--- src/rtl/pfd_tdc_lock_detect.sv ---
// rtl/pfd_tdc_lock_detect.sv - PFD up/dn pulse-width TDC with hysteretic lock detector
// Measures signed up/dn pulse widths in clk_i cycles and qualifies lock from the samples.
module pfd_tdc_lock_detect #(
  parameter int Width       = 12,
  parameter int QuietCycles = 64,
  parameter int LockTol     = 2,
  parameter int UnlockTol   = 8,
  parameter int LockCount   = 16
) (
  input  logic                    clk_i,
  input  logic                    rst_ni,
  input  logic                    en_i,
  input  logic                    up_i,
  input  logic                    dn_i,
  output logic signed [Width-1:0] tau_o,
  output logic                    tau_valid_o,
  output logic                    tau_sat_o,
  output logic                    locked_o
);

  localparam int QW = $clog2(QuietCycles);
  localparam int GW = $clog2(LockCount + 1);
  localparam logic signed [Width:0] SumMax = {2'b00, {(Width-1){1'b1}}};
  localparam logic signed [Width:0] SumMin = -SumMax;

  typedef enum logic {IDLE, PULSE} state_t;

  logic [1:0] up_sync, dn_sync;
  logic       up_s, dn_s, active;
  assign up_s   = up_sync[1];
  assign dn_s   = dn_sync[1];
  assign active = up_s | dn_s;

  always_ff @(posedge clk_i) begin
    if (!rst_ni) begin
      up_sync <= '0;
      dn_sync <= '0;
    end else begin
      up_sync <= {up_sync[0], up_i};
      dn_sync <= {dn_sync[0], dn_i};
    end
  end

  state_t                    state_q, state_d;
  logic signed [Width-1:0]   acc_q, acc_d, emit_tau;
  logic                      sat_q, sat_d, emit, emit_sat;
  logic [QW-1:0]             quiet_q, quiet_d;
  logic [GW-1:0]             good_q, good_d;
  logic                      locked_d;
  logic signed [1:0]         delta;
  logic signed [Width:0]     sum;
  logic [Width-1:0]          mag;

  always_comb begin
    delta = 2'sd0;
    if (up_s && !dn_s)      delta = 2'sd1;
    else if (dn_s && !up_s) delta = -2'sd1;
  end

  assign sum = {acc_q[Width-1], acc_q} + {{(Width-1){delta[1]}}, delta};

  always_comb begin
    state_d  = state_q;
    acc_d    = acc_q;
    sat_d    = sat_q;
    quiet_d  = quiet_q;
    emit     = 1'b0;
    emit_tau = '0;
    emit_sat = 1'b0;
    case (state_q)
      IDLE: begin
        if (active) begin
          state_d = PULSE;
          acc_d   = {{(Width-2){delta[1]}}, delta};
          sat_d   = 1'b0;
          quiet_d = '0;
        end else if (quiet_q == QW'(QuietCycles - 1)) begin
          emit    = 1'b1;
          quiet_d = '0;
        end else begin
          quiet_d = quiet_q + QW'(1);
        end
      end
      PULSE: begin
        if (active) begin
          if (sum > SumMax) begin
            acc_d = SumMax[Width-1:0];
            sat_d = 1'b1;
          end else if (sum < SumMin) begin
            acc_d = SumMin[Width-1:0];
            sat_d = 1'b1;
          end else begin
            acc_d = sum[Width-1:0];
          end
        end else begin
          emit     = 1'b1;
          emit_tau = acc_q;
          emit_sat = sat_q;
          state_d  = IDLE;
          quiet_d  = '0;
        end
      end
      default: state_d = IDLE;
    endcase
  end

  // Saturation keeps tau_o away from the most negative code, so negation cannot overflow.
  assign mag = tau_o[Width-1] ? (~tau_o + Width'(1)) : tau_o;

  always_comb begin
    good_d   = good_q;
    locked_d = locked_o;
    if (tau_valid_o) begin
      if (mag <= Width'(LockTol) && !tau_sat_o) begin
        good_d = (good_q == GW'(LockCount)) ? good_q : good_q + GW'(1);
        if (good_d == GW'(LockCount)) locked_d = 1'b1;
      end else if (mag > Width'(UnlockTol) || tau_sat_o) begin
        good_d   = '0;
        locked_d = 1'b0;
      end else begin
        good_d = '0;
      end
    end
  end

  always_ff @(posedge clk_i) begin
    if (!rst_ni) begin
      state_q     <= IDLE;
      acc_q       <= '0;
      sat_q       <= 1'b0;
      quiet_q     <= '0;
      good_q      <= '0;
      locked_o    <= 1'b0;
      tau_o       <= '0;
      tau_valid_o <= 1'b0;
      tau_sat_o   <= 1'b0;
    end else if (!en_i) begin
      state_q     <= IDLE;
      acc_q       <= '0;
      sat_q       <= 1'b0;
      quiet_q     <= '0;
      good_q      <= '0;
      locked_o    <= 1'b0;
      tau_valid_o <= 1'b0;
      tau_sat_o   <= 1'b0;
    end else begin
      state_q     <= state_d;
      acc_q       <= acc_d;
      sat_q       <= sat_d;
      quiet_q     <= quiet_d;
      good_q      <= good_d;
      locked_o    <= locked_d;
      tau_valid_o <= emit;
      if (emit) begin
        tau_o     <= emit_tau;
        tau_sat_o <= emit_sat;
      end
    end
  end

endmodule

--- config.mk ---
export PLATFORM = asap7
export DESIGN_NAME = pfd_tdc_lock_detect
export DESIGN_NICKNAME = d
export VERILOG_FILES = /design/src/rtl/pfd_tdc_lock_detect.sv
export SDC_FILE = /design/constraint.sdc
export NUM_CORES = 1
export LEC_CHECK = 0
export BUFFER_PORTS_ARGS = -buffer_cell BUFx2_ASAP7_75t_R
export CAP_MARGIN = 40
export CORE_MARGIN = 1
export CORE_UTILIZATION = 25
export CORNER = WC
export CTS_CLUSTER_SIZE = 24
export DETAILED_ROUTE_END_ITERATION = 10
export PLACE_DENSITY = 0.47
export RECOVER_POWER = 50
export SLEW_MARGIN = 5
export SYNTH_ARGS = -nofsm -noshare
export SYNTH_HDL_FRONTEND = slang
export SYNTH_SLANG_ARGS = --single-unit
--- constraint.sdc ---
# times in ps, capacitances in fF
create_clock -name clk_i -period 1330 [get_ports clk_i]
set_clock_uncertainty 5 [all_clocks]
set_input_delay 66.5 -clock clk_i [delete_from_list [all_inputs] [get_ports clk_i]]
set_output_delay 66.5 -clock clk_i [all_outputs]
set_load 0.5 [all_outputs]
======== Word-level counts from Yosys, hierarchy flattened ========
Cells that the tools add are included.
cells by class
  add/subtract/negate cells ............... 4
  magnitude comparators ................... 4
  eq/ne operators ......................... 8
  mux-type cells .......................... 30
  bitwise logic cells ..................... 3
  reduce and logical (&&, ||, !) cells .... 13
operator list
  kind                                                             count
  2-to-1 mux 12 bit                                                7
  case mux 12 bit (2 select lines)                                 1
  2-to-1 mux 6 bit                                                 3
  adder 12 x 2 -> 13 bit                                           1
  > comparator 13 x 12 -> 1 bit, second input constant             1
  less-than comparator 13 x 12 -> 1 bit, second input constant     1
  adder 12 x 2 -> 12 bit, second input constant                    1
  > comparator 12 x 4 -> 1 bit, second input constant              1
  less-or-equal comparator 12 x 2 -> 1 bit, second input constant  1
  2-to-1 mux 1 bit                                                 12
  inverter 12 bit                                                  1
  case mux 6 bit (2 select lines)                                  1
  == test 5 bit, second input constant                             2
  2-to-1 mux 5 bit                                                 2
  AND reduction 2 bit                                              4
  adder 6 x 1 -> 6 bit, second input constant                      1
  == test 6 bit, second input constant                             1
  != test 2 bit, second input constant                             3
  adder 5 x 1 -> 5 bit, second input constant                      1
  2-to-1 mux 2 bit                                                 2
  case mux 1 bit (2 select lines)                                  2
  logical AND 1 bit                                                3
  logical NOT 1 bit                                                3
  != test 3 x 1 -> 1 bit, second input constant                    1
  other kinds (6)                                                  6
word-level totals
  register bits after elaboration ......... 44
  word-level logic and storage cells ...... 73

======== Logic depth before layout (Yosys ltp) ========
Gate-level depths: netlist of run 1.
  depth after elaboration ................. 10
  mapped depth ............................ 15

======== Worst setup path after synthesis of run 1 ========
OpenSTA, ideal clock, no wires.
  kind .................................... register to register
  start ................................... reg dn_sync[1]
  end ..................................... reg acc_q[0]
  setup time .............................. 7.9 ps
  data arrival time ....................... 803.2 ps
  required time ........................... 1,317.1 ps
  slack ................................... 513.9 ps
  stages on the path, launching flop included .. 16
  buffers on the path ..................... 2
  period minus slack after synthesis ...... 816.1 ps
  path through ............................ DFFHQNx1 -> INVx2 -> OR5x1 -> BUFx6f -> AO22x2 -> AND2x2 -> OR4x1 -> AO21x1 -> OA21x2 -> FAx1 -> INVx1 -> OA21x2 -> OAI21x1 -> OR3x1 -> OA211x2 -> BUFx6f
on the way
  word-level cells in the longest chain between the ends .. 9
  elaborated cells on any way between the ends .. 17
  those cells by class .................... add/sub: 1; order compare: 2; eq/ne: 2; mux: 7; bitwise: 1; reduce/logical: 4
RTL lines
  what                                                    RTL line  RTL
  start, declared                                         28        logic [1:0] up_sync, dn_sync;
  start signal, assigned                                  40        dn_sync <= {dn_sync[0], dn_i};
  logical AND 1 bit or logical NOT 1 bit (tied branches)  57, 56
  2-to-1 mux 2 bit or logical AND 1 bit (tied branches)   57, 56
  2-to-1 mux 2 bit                                        56        if (up_s && !dn_s) delta = 2'sd1;
  adder 12 x 2 -> 13 bit                                  60        assign sum = {acc_q[Width-1], acc_q} + {{(Width-1){delta[1]}}, delta};
  less-than comparator 13 x 12 -> 1 bit                   89        end else if (sum < SumMin) begin
  2-to-1 mux 12 bit                                       89
  2-to-1 mux 12 bit                                       86        if (sum > SumMax) begin
  2-to-1 mux 12 bit                                       85        if (active) begin
  case mux 12 bit (2 select lines)                        70        case (state_q)
  end signal, assigned                                    129       acc_q <= '0;
  end signal, assigned                                    139       acc_q <= '0;
  end signal, assigned                                    148       acc_q <= acc_d;
  end, declared                                           45        logic signed [Width-1:0] acc_q, acc_d, emit_tau;
Several ways; a longest one is shown, not always the timed one. The select of a mux whose other input is x is not followed.
A chain may end at the register's enable or synchronous reset.

======== Worst setup path in the final report of run 1 ========
Ends and elaborated chain as after synthesis.

==> key figures, run 1 <==
Drt
  • Iter 0 DRT Violations: 90
  • TritonRoute pass-1 iters: 5
  • # DRC: 0
  • DR vias/cell: between 6 and 7
  • Final ANT Viol Nets: 0
  • DR vias: around 3.3k
  • DRT Wirelength: 945 um
  • WL/cell: 1.96 um

Critical path
  • Worst reg2reg path depth: 13
  • CP endpoint kind: flip-flop
  • Critical Path Sink: acc_q[0]$_SDFFE_PN0P_
  • Reg2reg end: acc_q[0]$_SDFFE_PN0P_
  • Reg2reg start: dn_sync[1]$_SDFF_PN0_
  • Startpoint types: flip-flop
  • Reg2Reg Setup Slack: 370 ps
  • CP Launch Point: dn_sync[1]$_SDFF_PN0_
  • CP Class: reg2reg
  • Worst EP required: 1408 ps
  • Critical path arrival: approximately 1000 ps
  • Max FO, Critical Path: 13

Synthesis
  • Distinct cells, synth: 39
  • Yosys warnings: 1
  • Netlist Area Pre-Place: roughly 46 um2
  • Synthesis-stage register bit count: 44
  • Mapped Cells: 380
  • Syn avg cell area: around 0.12 um2
  • Seq/Total Area, Yosys: around 28%
  • Post-Syn Nets: about 390

Die
  • Io pins: 20
  • # rows: 50
  • Chip height: ~16 um
  • Core area: between 150 and 200 um2
  • Starting density of the core: 25.3%
  • Die width: around 16 um
  • Die area: roughly 240 um2

Min path
  • Hold Crit Start: up_i
  • Class of the worst hold path: in2reg

Pwr
  • Lkg Pwr: between 600 and 700 nW
  • P_sw: ~18 uW
  • VDD IR max: between 0.3 and 0.4 mV
  • Clock share of power: between 20% and 30%
  • Power Density: about 1300 mW/mm2
  • Logic pwr share: a little under a fifth
  • Int Power: ~44 uW
  • Sw Share: between 20% and 30%
  • Power share of the sequential group: ~52%
  • Pwr Total: approximately 63 uW

Clocking
  • Clk buf depth: 2
  • Clk Latency, worst-skew pair: around 85 ps
  • TritonCTS buffer count: 5
  • Clk sinks: between 40 and 50
  • Clk slew on worst S/H paths: 42 ps
  • Resized Gates After CTS: 0
  • Clk root buf: BUFx4
  • H-tree depth: 2
  • CTS tree: done

Timing
  • Setup TNS: 0 ps
  • Rel. slew slack: between 30% and 40%
  • RSZ-0062 raised after global routing: no
  • Hold WS: about 26 ps
  • Setup ws final: between 300 and 400 ps
  • Period utilisation layout: between 70% and 80%
  • F_max: ~1000 MHz
  • # setup viols final: 0
  • Max-slew violations: 0
  • Hold Fails Final Rpt: 0
  • Least-Margin Pin Slew: approximately 220 ps
  • Final min period: about 960 ps

Cells and area
  • N_diodes: 0
  • Fill count: 824
  • Share of cells above drive strength 1: between 30% and 40%
  • Finished Layout Cells: just under 500
  • Area growth syn-to-layout: 5.95%
  • Multi-input logic area: approximately 29 um2
  • Final nets: between 300 and 400
  • Final core occ: 26.8%
  • Fin area: ~49 um2
  • Register area: 12.8 um2

GRT
  • Largest net degree at the start of global routing: 25
  • First-pass GRT wire length: between 1000 and 1500 um
  • Remaining Overflow, GRT: 0
  • Vias in the first global route: approximately 3k
  • Total Routing Usage GR: under 10%

Place
  • Hpwl dp: approximately 720 um
  • Port Buf Inserts: 19
  • Gpl congestion: around 0.56
  • Worst slack at placement: 385 ps
  • Placed insts: around 470
  • Dpl cell area: ~48 um2

Job
  • Total of max-cap violations: 0

Run status
  • Status: finished, final reports clean
==> worst max-delay path: stages, from the launching register on <==
cell and delay (ps):
DFFHQNx1 147, INVx2 62, OR5x1 104, AO22x2 67, AND2x2 41, OR4x1 58
AO21x1 33, OA21x2 30, FAx1 143, INVx1 51, OA21x2 75, OAI21x1 35
OR3x1 49, OA211x2 55
==> power groups by stage <==
stage          sequential, mW  combinational (mW)  clock (mW)
6_report               0.0327              0.0115      0.0184
4_1_cts                0.0327              0.0115      0.0188
3_5_place_dp           0.0340              0.0114           0
3_3_place_gp           0.0340              0.0114           0
5_1_grt                0.0327              0.0120      0.0197
2_1_floorplan          0.0332              0.0115           0
==> Yosys cell counts <==
master,count,area [um2]
OR2x4,1,0.117
OR3x1,17,1.49
BUFx2,18,1.31
MAJx2,1,0.131
XNOR2x2,13,2.08
AO221x1,1,0.146
OR5x1,4,0.467
NOR2x1,11,0.962
AO22x1,2,0.262
AO22x2,1,0.146
OR2x2,7,0.612
AOI21x1,3,0.350
NAND2x1,17,1.49
OA22x2,1,0.146
AND4x1,20,2.04
AND2x2,30,2.62
BUFx6f,6,0.875
AO31x2,1,0.233
AO21x1,26,2.27
OAI21x1,9,1.05
NAND2x2,1,0.146
OR4x1,3,0.306
OA211x2,9,1.05
OAI22x1,3,0.437
AOI221x1,3,0.612
AND3x1,19,1.66
AO211x2,3,0.700
NAND3x1,5,0.802
BUFx4f,1,0.117
DFFHQNx1,44,12.8
INVx1,37,1.62
AND4x2,1,0.117
BUFx3,3,0.262
AND5x1,6,0.700
AOI211x1,9,1.57
INVx2,4,0.233
NOR3x1,1,0.160
FAx1,2,0.408
OA21x2,37,3.78
==> worst min path at each step <==
| stage | endpoint | slack [ps] | depth (start not counted) |
|---|---|---|---|
| final | up_sync[0]$_SDFF_PN0_ | 26 | 3 |
| after global routing | dn_sync[0]$_SDFF_PN0_ | 21 | 3 |
| after CTS | up_sync[0]$_SDFF_PN0_ | 24 | 3 |
| after detailed placement | sat_q$_SDFFE_PN0P_ | 85 | 1 |
| after global placement | sat_q$_SDFFE_PN0P_ | 85 | 1 |
| after floorplan | dn_sync[0]$_SDFF_PN0_ | 71 | 1 |
==> layout make-up <==
class,count,area share [%]
Multi-Input combinational cell,267,59.2
Sequential cell,44,26.1
Tap cell,100,5.94
Inverter,41,3.77
Timing Repair Buffer,22,3.27
Clock buffer,6,1.28
Clock inverter,2,0.357
==> flip-flops by register name, indices dropped and copies added, names as in the netlist <==
signal,cells
tau_valid_o,1
good_q,5
dn_sync,2
tau_o,12
quiet_q,6
state_q,1
locked_o,1
acc_q,12
up_sync,2
sat_q,1
tau_sat_o,1
==> placed cells by master, fill, tap and decap left out, types with 11 or more instances in the layout <==
cell type and count:
INVx1 37, AO21x1 26, NOR2x1 11, DFFHQNx1 44
XNOR2x2 13, AND4x1 20, OA21x2 37, NAND2x1 17
AND2x2 30, OR3x1 17, BUFx2 22, AND3x1 19
==> layer usage <==
metal / GRT usage [%] / routed length, um
M2: 11.3 / 415
M3: 9.35 / 466
M4: 1.29 / 48
M5: 0.737 / 15
M6: 0 / 0
M7: 0 / 0
==> timing repair <==
| action | 4_1_cts | 5_1_grt |
|---|---|---|
| hold buffers | 2 | 0 |
| setup buffers | 0 | 0 |
| hold endpoints to repair | 2 | 0 |
==> cell families (layout without fill, tap and decap cells) <==
family / Yosys count / in the layout / synth area share (%)
buf+inv: 69 / 71 / 9.54
flops: 44 / 44 / 27.7
xor+xnor: 13 / 13 / 4.50
compound gates: 108 / 108 / 27.5
simple gates: 143 / 143 / 29.6
fa+ha+maj: 3 / 3 / 1.16
Note: power is estimated with default switching activity, not from simulation.
==> inputs of run 2 (changes only) <==
==> constraint.sdc (replaced) <==
# times in ps, capacitances in fF
create_clock -name clk_i -period 920 [get_ports clk_i]
set_clock_uncertainty 5 [all_clocks]
set_input_delay 46 -clock clk_i [delete_from_list [all_inputs] [get_ports clk_i]]
set_output_delay 46 -clock clk_i [all_outputs]
set_load 0.5 [all_outputs]
==> run 2 against run 1 <==
Clock-buffer cell count did not move. Sequential power rose by 43%. Largest power group unchanged. Critical endpoint unchanged. Worst setup slack got worse by 340 ps. Register-to-register slack got worse by 340 ps. Global-route usage rose by 0.27 points. Routed wire length rose by 4.8%. Cell count rose by 1.7%. Maximum frequency rose by 7.5%. Flip-flop and latch count did not move. Clock power rose by 45%. Non-clock buffer count rose by 8.
==> key figures, run 2 (synthesis gave the netlist of run 1 again) <==
Run status
  • Status: finished, final reports clean

Critical path
  • Reg2reg start: acc_q[5]$_SDFFE_PN0P_
  • Max FO, Critical Path: 12
  • Critical path arrival: roughly 970 ps
  • CP Launch Point: acc_q[5]$_SDFFE_PN0P_
  • Reg2Reg Setup Slack: approximately 27 ps
  • CP endpoint kind: flip-flop
  • Worst EP required: roughly 1000 ps
  • Startpoint types: flip-flop
  • Reg2reg end: acc_q[0]$_SDFFE_PN0P_
  • Worst reg2reg path depth: 13
  • CP Class: reg2reg

Drt
  • DRT Wirelength: about 990 um
  • Final ANT Viol Nets: 0
  • # DRC: 0
  • DR vias/cell: 6.83
  • Total length of routed M4 wires: approximately 53 um
  • WL/cell: roughly 2 um
  • DR vias: roughly 3.3k
  • Iter 0 DRT Violations: 87
  • TritonRoute pass-1 iters: 4
  • Routed M3 length: 475 um
  • Wl on M2: between 400 and 500 um

Timing
  • Period utilisation layout: a little over nine tenths
  • F_max: about 1100 MHz
  • Max-slew violations: 0
  • Final min period: between 800 and 900 ps
  • Setup TNS: 0 ps
  • RSZ-0062 raised after global routing: no
  • Least-Margin Pin Slew: roughly 230 ps
  • Hold Fails Final Rpt: 0
  • Rel. slew slack: between 20% and 30%
  • # setup viols final: 0

Clocking
  • Clk slew on worst S/H paths: approximately 43 ps
  • Clk sinks: 44
  • H-tree depth: 2
  • Clk buf depth: 2
  • Post-CTS Setup Repair Bufs: 0
  • Resized Gates After CTS: 0
  • TritonCTS buffer count: 5
  • Clk root buf: BUFx4
  • CTS tree: done
  • Clk Latency, worst-skew pair: between 80 and 90 ps

Cells and area
  • Final core occ: 27.1%
  • N_diodes: 0
  • Largest regs: acc_q: 12 flops, tau_o: 12 flops, quiet_q: 6 flops
  • Final nets: 396
  • Commonest non-fill, non-tap cell in the layout: DFFHQNx1
  • Share of cells above drive strength 1: between 30% and 40%
  • Area growth syn-to-layout: 7.21%
  • Most frequent cells in the layout: DFFHQNx1 (44), INVx1 (37), OA21x2 (37), AND2x2 (30), BUFx2 (30)

Die
  • Starting density of the core: 25.3%
  • Io pins: 20
  • Chip height: between 15 and 20 um
  • Die width: between 15 and 20 um
  • Die area: between 200 and 250 um2
  • # rows: 50
  • Core area: ~180 um2

Place
  • Port Buf Inserts: 19
  • Gpl congestion: about 0.55
  • Hpwl dp: 743 um

Min path
  • Hold Crit Depth: 3
  • Hold Path End: dn_sync[0]$_SDFF_PN0_
  • Class of the worst hold path: in2reg
  • Hold Crit Start: dn_i

GRT
  • First-pass GRT wire length: between 1500 and 2000 um
  • Largest net degree at the start of global routing: 25
  • Total Routing Usage GR: under 10%
  • Vias in the first global route: ~3.1k
  • Remaining Overflow, GRT: 0

Job
  • Total of max-cap violations: 0

Pwr
  • VDD IR max: between 0.5 and 0.6 mV
  • Power Density: approximately 1800 mW/mm2
  • Lkg Pwr: about 660 nW
run 2: changes by cell type in the layout (fill, tap and decap cells not counted):
cell   delta
BUFx2     +8
run 2: power by group:
| group | internal (mW) | switching [mW] |
|---|---|---|
| combinational | 0.00779 | 0.00893 |
| clock | 0.0102 | 0.0163 |
| sequential | 0.0453 | 0.00131 |
| total | 0.0633 | 0.0266 |
run 2: final cells by class:
cell class | count | area (um2)
inverters | 41 | 1.85
fillers | 819 | 133
multi-input cells | 267 | 29.1
clock inverters | 2 | 0.175
repair buffers | 30 | 2.19
clock buffers | 6 | 0.627
well taps | 100 | 2.92
flip-flops and latches | 44 | 12.8
run 2: metal layers:
metal	GRT usage, %	vias up	share of wire (%)
M6	0	0	0
M2	12.1	1835	44
M1	-	1350	-
M3	9.77	138	48
M4	1.26	26	5.4
M7	0	-	0
M5	0.904	0	2.0
run 2: stage by stage:
| stage | cells | hold WS [ps] | area, um2 | setup WS (ps) | power, mW |
|---|---|---|---|---|---|
| floorplan | 380 | 50.6 | 46.3 | 104 | 0.0643 |
| global placement | 480 | 76.8 | 48.7 | 51.4 | 0.0658 |
| detailed placement | 480 | 76.8 | 48.7 | 42.4 | 0.0657 |
| CTS | 490 | 5.35 | 49.7 | 37.3 | 0.0912 |
| global route | 490 | 2.50 | 49.7 | 3.00 | 0.0935 |
| finish | 490 | 6.88 | 49.7 | 27.1 | 0.0905 |
run 2: worst max-delay path by stage:
stage,end,slack [ps]
6_report,acc_q[0]$_SDFFE_PN0P_,27
5_1_grt,acc_q[0]$_SDFFE_PN0P_,3
4_1_cts,acc_q[0]$_SDFFE_PN0P_,37
3_5_place_dp,acc_q[0]$_SDFFE_PN0P_,42
3_3_place_gp,acc_q[0]$_SDFFE_PN0P_,51
2_1_floorplan,acc_q[0]$_SDFFE_PN0P_,104
run 2: what timing repair did:
item / 4_1_cts / 5_1_grt
hold buffers: 2 / 0
hold endpoints to repair: 2 / 0
setup endpoints to repair: 0 / 0
run 2: critical path, stage by stage (launching register included):
cell and delay (ps):
DFFHQNx1 125, INVx2 36, OR5x1 88, AO22x2 62, AND2x2 40, OR4x1 58
AO21x1 33, OA21x2 30, FAx1 147, INVx1 50, OA21x2 76, OAI21x1 35
OR3x1 49, OA211x2 56
==> inputs of run 3 (changes only) <==
--- a/config.mk
+++ b/config.mk
@@ -12,6 +12,7 @@
 export CORNER = WC
 export CTS_CLUSTER_SIZE = 24
 export DETAILED_ROUTE_END_ITERATION = 10
+export GPL_TIMING_DRIVEN = 0
 export PLACE_DENSITY = 0.47
 export RECOVER_POWER = 50
 export SLEW_MARGIN = 5
==> run 3 against run 2 <==
Combinational power is 11% higher. Critical endpoint unchanged. First-iteration DRC count is 30% lower. Total power is 10% higher. Die area stayed put. Design area is 4.8% higher. Critical path depth is 2 higher. Sequential power is 1% lower. Clock power is 30% higher. Via count is 3.3% higher.
==> key figures, run 3 (synthesis gave the netlist of run 1 again) <==
Timing
  • Rel. slew slack: 44.5%
  • Max-slew violations: 0
  • Hold Fails Final Rpt: 0
  • RSZ-0062 raised after global routing: no
  • Setup ws final: between 30 and 40 ps
  • Period utilisation layout: 96.0%
  • Final min period: approximately 880 ps
  • F_max: between 1000 and 1500 MHz
  • Setup TNS: 0 ps
  • # setup viols final: 0
  • Hold WS: approximately 26 ps
  • Least-Margin Pin Slew: roughly 180 ps

GRT
  • Largest net degree at the start of global routing: 16
  • Total Routing Usage GR: under 10%
  • First-pass GRT wire length: 1600 um
  • Remaining Overflow, GRT: 0
  • Vias in the first global route: 3154

Place
  • Hpwl dp: slightly below 800 um
  • Port Buf Inserts: 18
  • Gpl congestion: about 0.56
  • Placed insts: approximately 500
  • Worst slack at placement: about 45 ps

Clocking
  • Clk Latency, worst-skew pair: 86 ps
  • TritonCTS buffer count: 5
  • Clk sinks: 44
  • Resized Gates After CTS: 0
  • Clk root buf: BUFx4
  • H-tree depth: 2
  • Clk slew on worst S/H paths: 46 ps
  • Clk buf depth: 2
  • CTS tree: done

Drt
  • Wl on M2: between 400 and 500 um
  • DR vias: 3460
  • Total length of routed M4 wires: approximately 48 um
  • DRT Wirelength: about 1000 um
  • Routed M3 length: 496 um
  • # DRC: 0
  • Final ANT Viol Nets: 0
  • DR vias/cell: slightly below 7
  • WL/cell: 2.04 um
  • TritonRoute pass-1 iters: 4
  • Iter 0 DRT Violations: 61

Cells and area
  • N_diodes: 0
  • Commonest non-fill, non-tap cell in the layout: DFFHQNx1
  • Final core occ: 28.4%
  • Finished Layout Cells: approximately 510
  • Share of cells above drive strength 1: 41.1%
  • Multi-input logic area: roughly 29 um2
  • Final nets: ~420
  • Largest regs: acc_q: 12 flops, tau_o: 12 flops, quiet_q: 6 flops
  • Area growth syn-to-layout: 12.3%
  • Register area: between 10 and 15 um2
  • Fill count: around 850
  • Most frequent cells in the layout: DFFHQNx1 (44), BUFx2 (42), INVx1 (37), OA21x2 (37), AND2x2 (30)

Pwr
  • Power Density: ~1900 mW/mm2
  • VDD IR max: approximately 0.65 mV
  • Lkg Pwr: ~720 nW

Job
  • Total of max-cap violations: 0

Critical path
  • CP endpoint kind: flip-flop
  • Crit-path slowest cell: FAx1
  • Max FO, Critical Path: 9
  • Critical path arrival: 966 ps
  • Worst EP required: between 1000 and 1500 ps
  • Critical path's largest stage delay: between 100 and 150 ps
  • Startpoint types: flip-flop
  • CP cell instances: INVx2 > OR5x1 > BUFx6f > AO22x2 > AND2x2 > OR4x1 > AO21x1 > OA21x2 > FAx1 > INVx1 > OA21x2 > OAI21x1 > OR3x1 > OA211x2 > BUFx6f
  • CP Class: reg2reg

Die
  • Die width: around 16 um
  • # rows: 50
  • Io pins: 20
  • Core area: 183 um2
  • Chip height: about 16 um
  • Die area: around 240 um2
  • Starting density of the core: roughly a quarter

Run status
  • Status: finished, final reports clean

Min path
  • Class of the worst hold path: in2reg
## run 3: cell count changes in the layout (fill, tap and decap cells not counted)
cell    before  now
INVx6        0    1
BUFx24       0    1
BUFx3        0    2
BUFx6f       0    6
INVx5        1    0
BUFx2       30   42
## run 3: worst paths after layout
| check | from | end | slack, ps | depth (start not counted) |
|---|---|---|---|---|
| setup / recovery | dn_sync[1]$_SDFF_PN0_ | acc_q[0]$_SDFFE_PN0P_ | 37 | 15 |
| hold / removal | rst_ni | tau_valid_o$_SDFF_PN0_ | 26 | 3 |
| setup reg to reg | dn_sync[1]$_SDFF_PN0_ | acc_q[0]$_SDFFE_PN0P_ | 37 | 15 |
| hold reg to reg | sat_q$_SDFFE_PN0P_ | sat_q$_SDFFE_PN0P_ | 85 | 1 |
## run 3: metal layers
| layer | share of wire [%] | vias up | track usage (%) |
|---|---|---|---|
| M4 | 4.6 | 21 | 1.16 |
| M6 | 0.19 | 0 | 0 |
| M2 | 46 | 1922 | 12.7 |
| M7 | 0 | - | 0 |
| M1 | - | 1392 | - |
| M3 | 48 | 122 | 10.2 |
| M5 | 1.2 | 3 | 0.686 |
## run 3: area by class of cell
| class | count | area share [%] |
|---|---|---|
| Inverter | 41 | 3.56 |
| Sequential cell | 44 | 24.7 |
| Buffer | 28 | 4.90 |
| Clock inverter | 2 | 0.364 |
| Clock buffer | 6 | 1.82 |
| Tap cell | 100 | 5.60 |
| Multi-Input combinational cell | 267 | 55.9 |
| Timing Repair Buffer | 23 | 3.22 |
## run 3: report_power, final
group          switching (mW)  internal [mW]
registers            0.000781         0.0452
logic                 0.00986        0.00874
clock network          0.0172         0.0173
total                  0.0279         0.0713
## run 3: what timing repair did
| item | in CTS | in global routing |
|---|---|---|
| endpoints found under the hold margin | 3 | 2 |
| hold buffers | 3 | 2 |
| setup buffers | 0 | 0 |
## run 3: metrics by stage
step / instance area, um2 / total power [mW]
floorplan: 46.3 / 0.0643
global placement: 50.5 / 0.0669
detailed placement: 50.5 / 0.0669
CTS: 51.9 / 0.100
global route: 52.0 / 0.103
finish: 52.0 / 0.0998
## run 3: critical path, delay by kind of cell (launching register included)
kind | cells | cell delay [ps]
compound gates | 6 | 251
simple gates | 4 | 219
buf+inv | 4 | 158
fa+ha+maj | 1 | 146
flops | 1 | 105
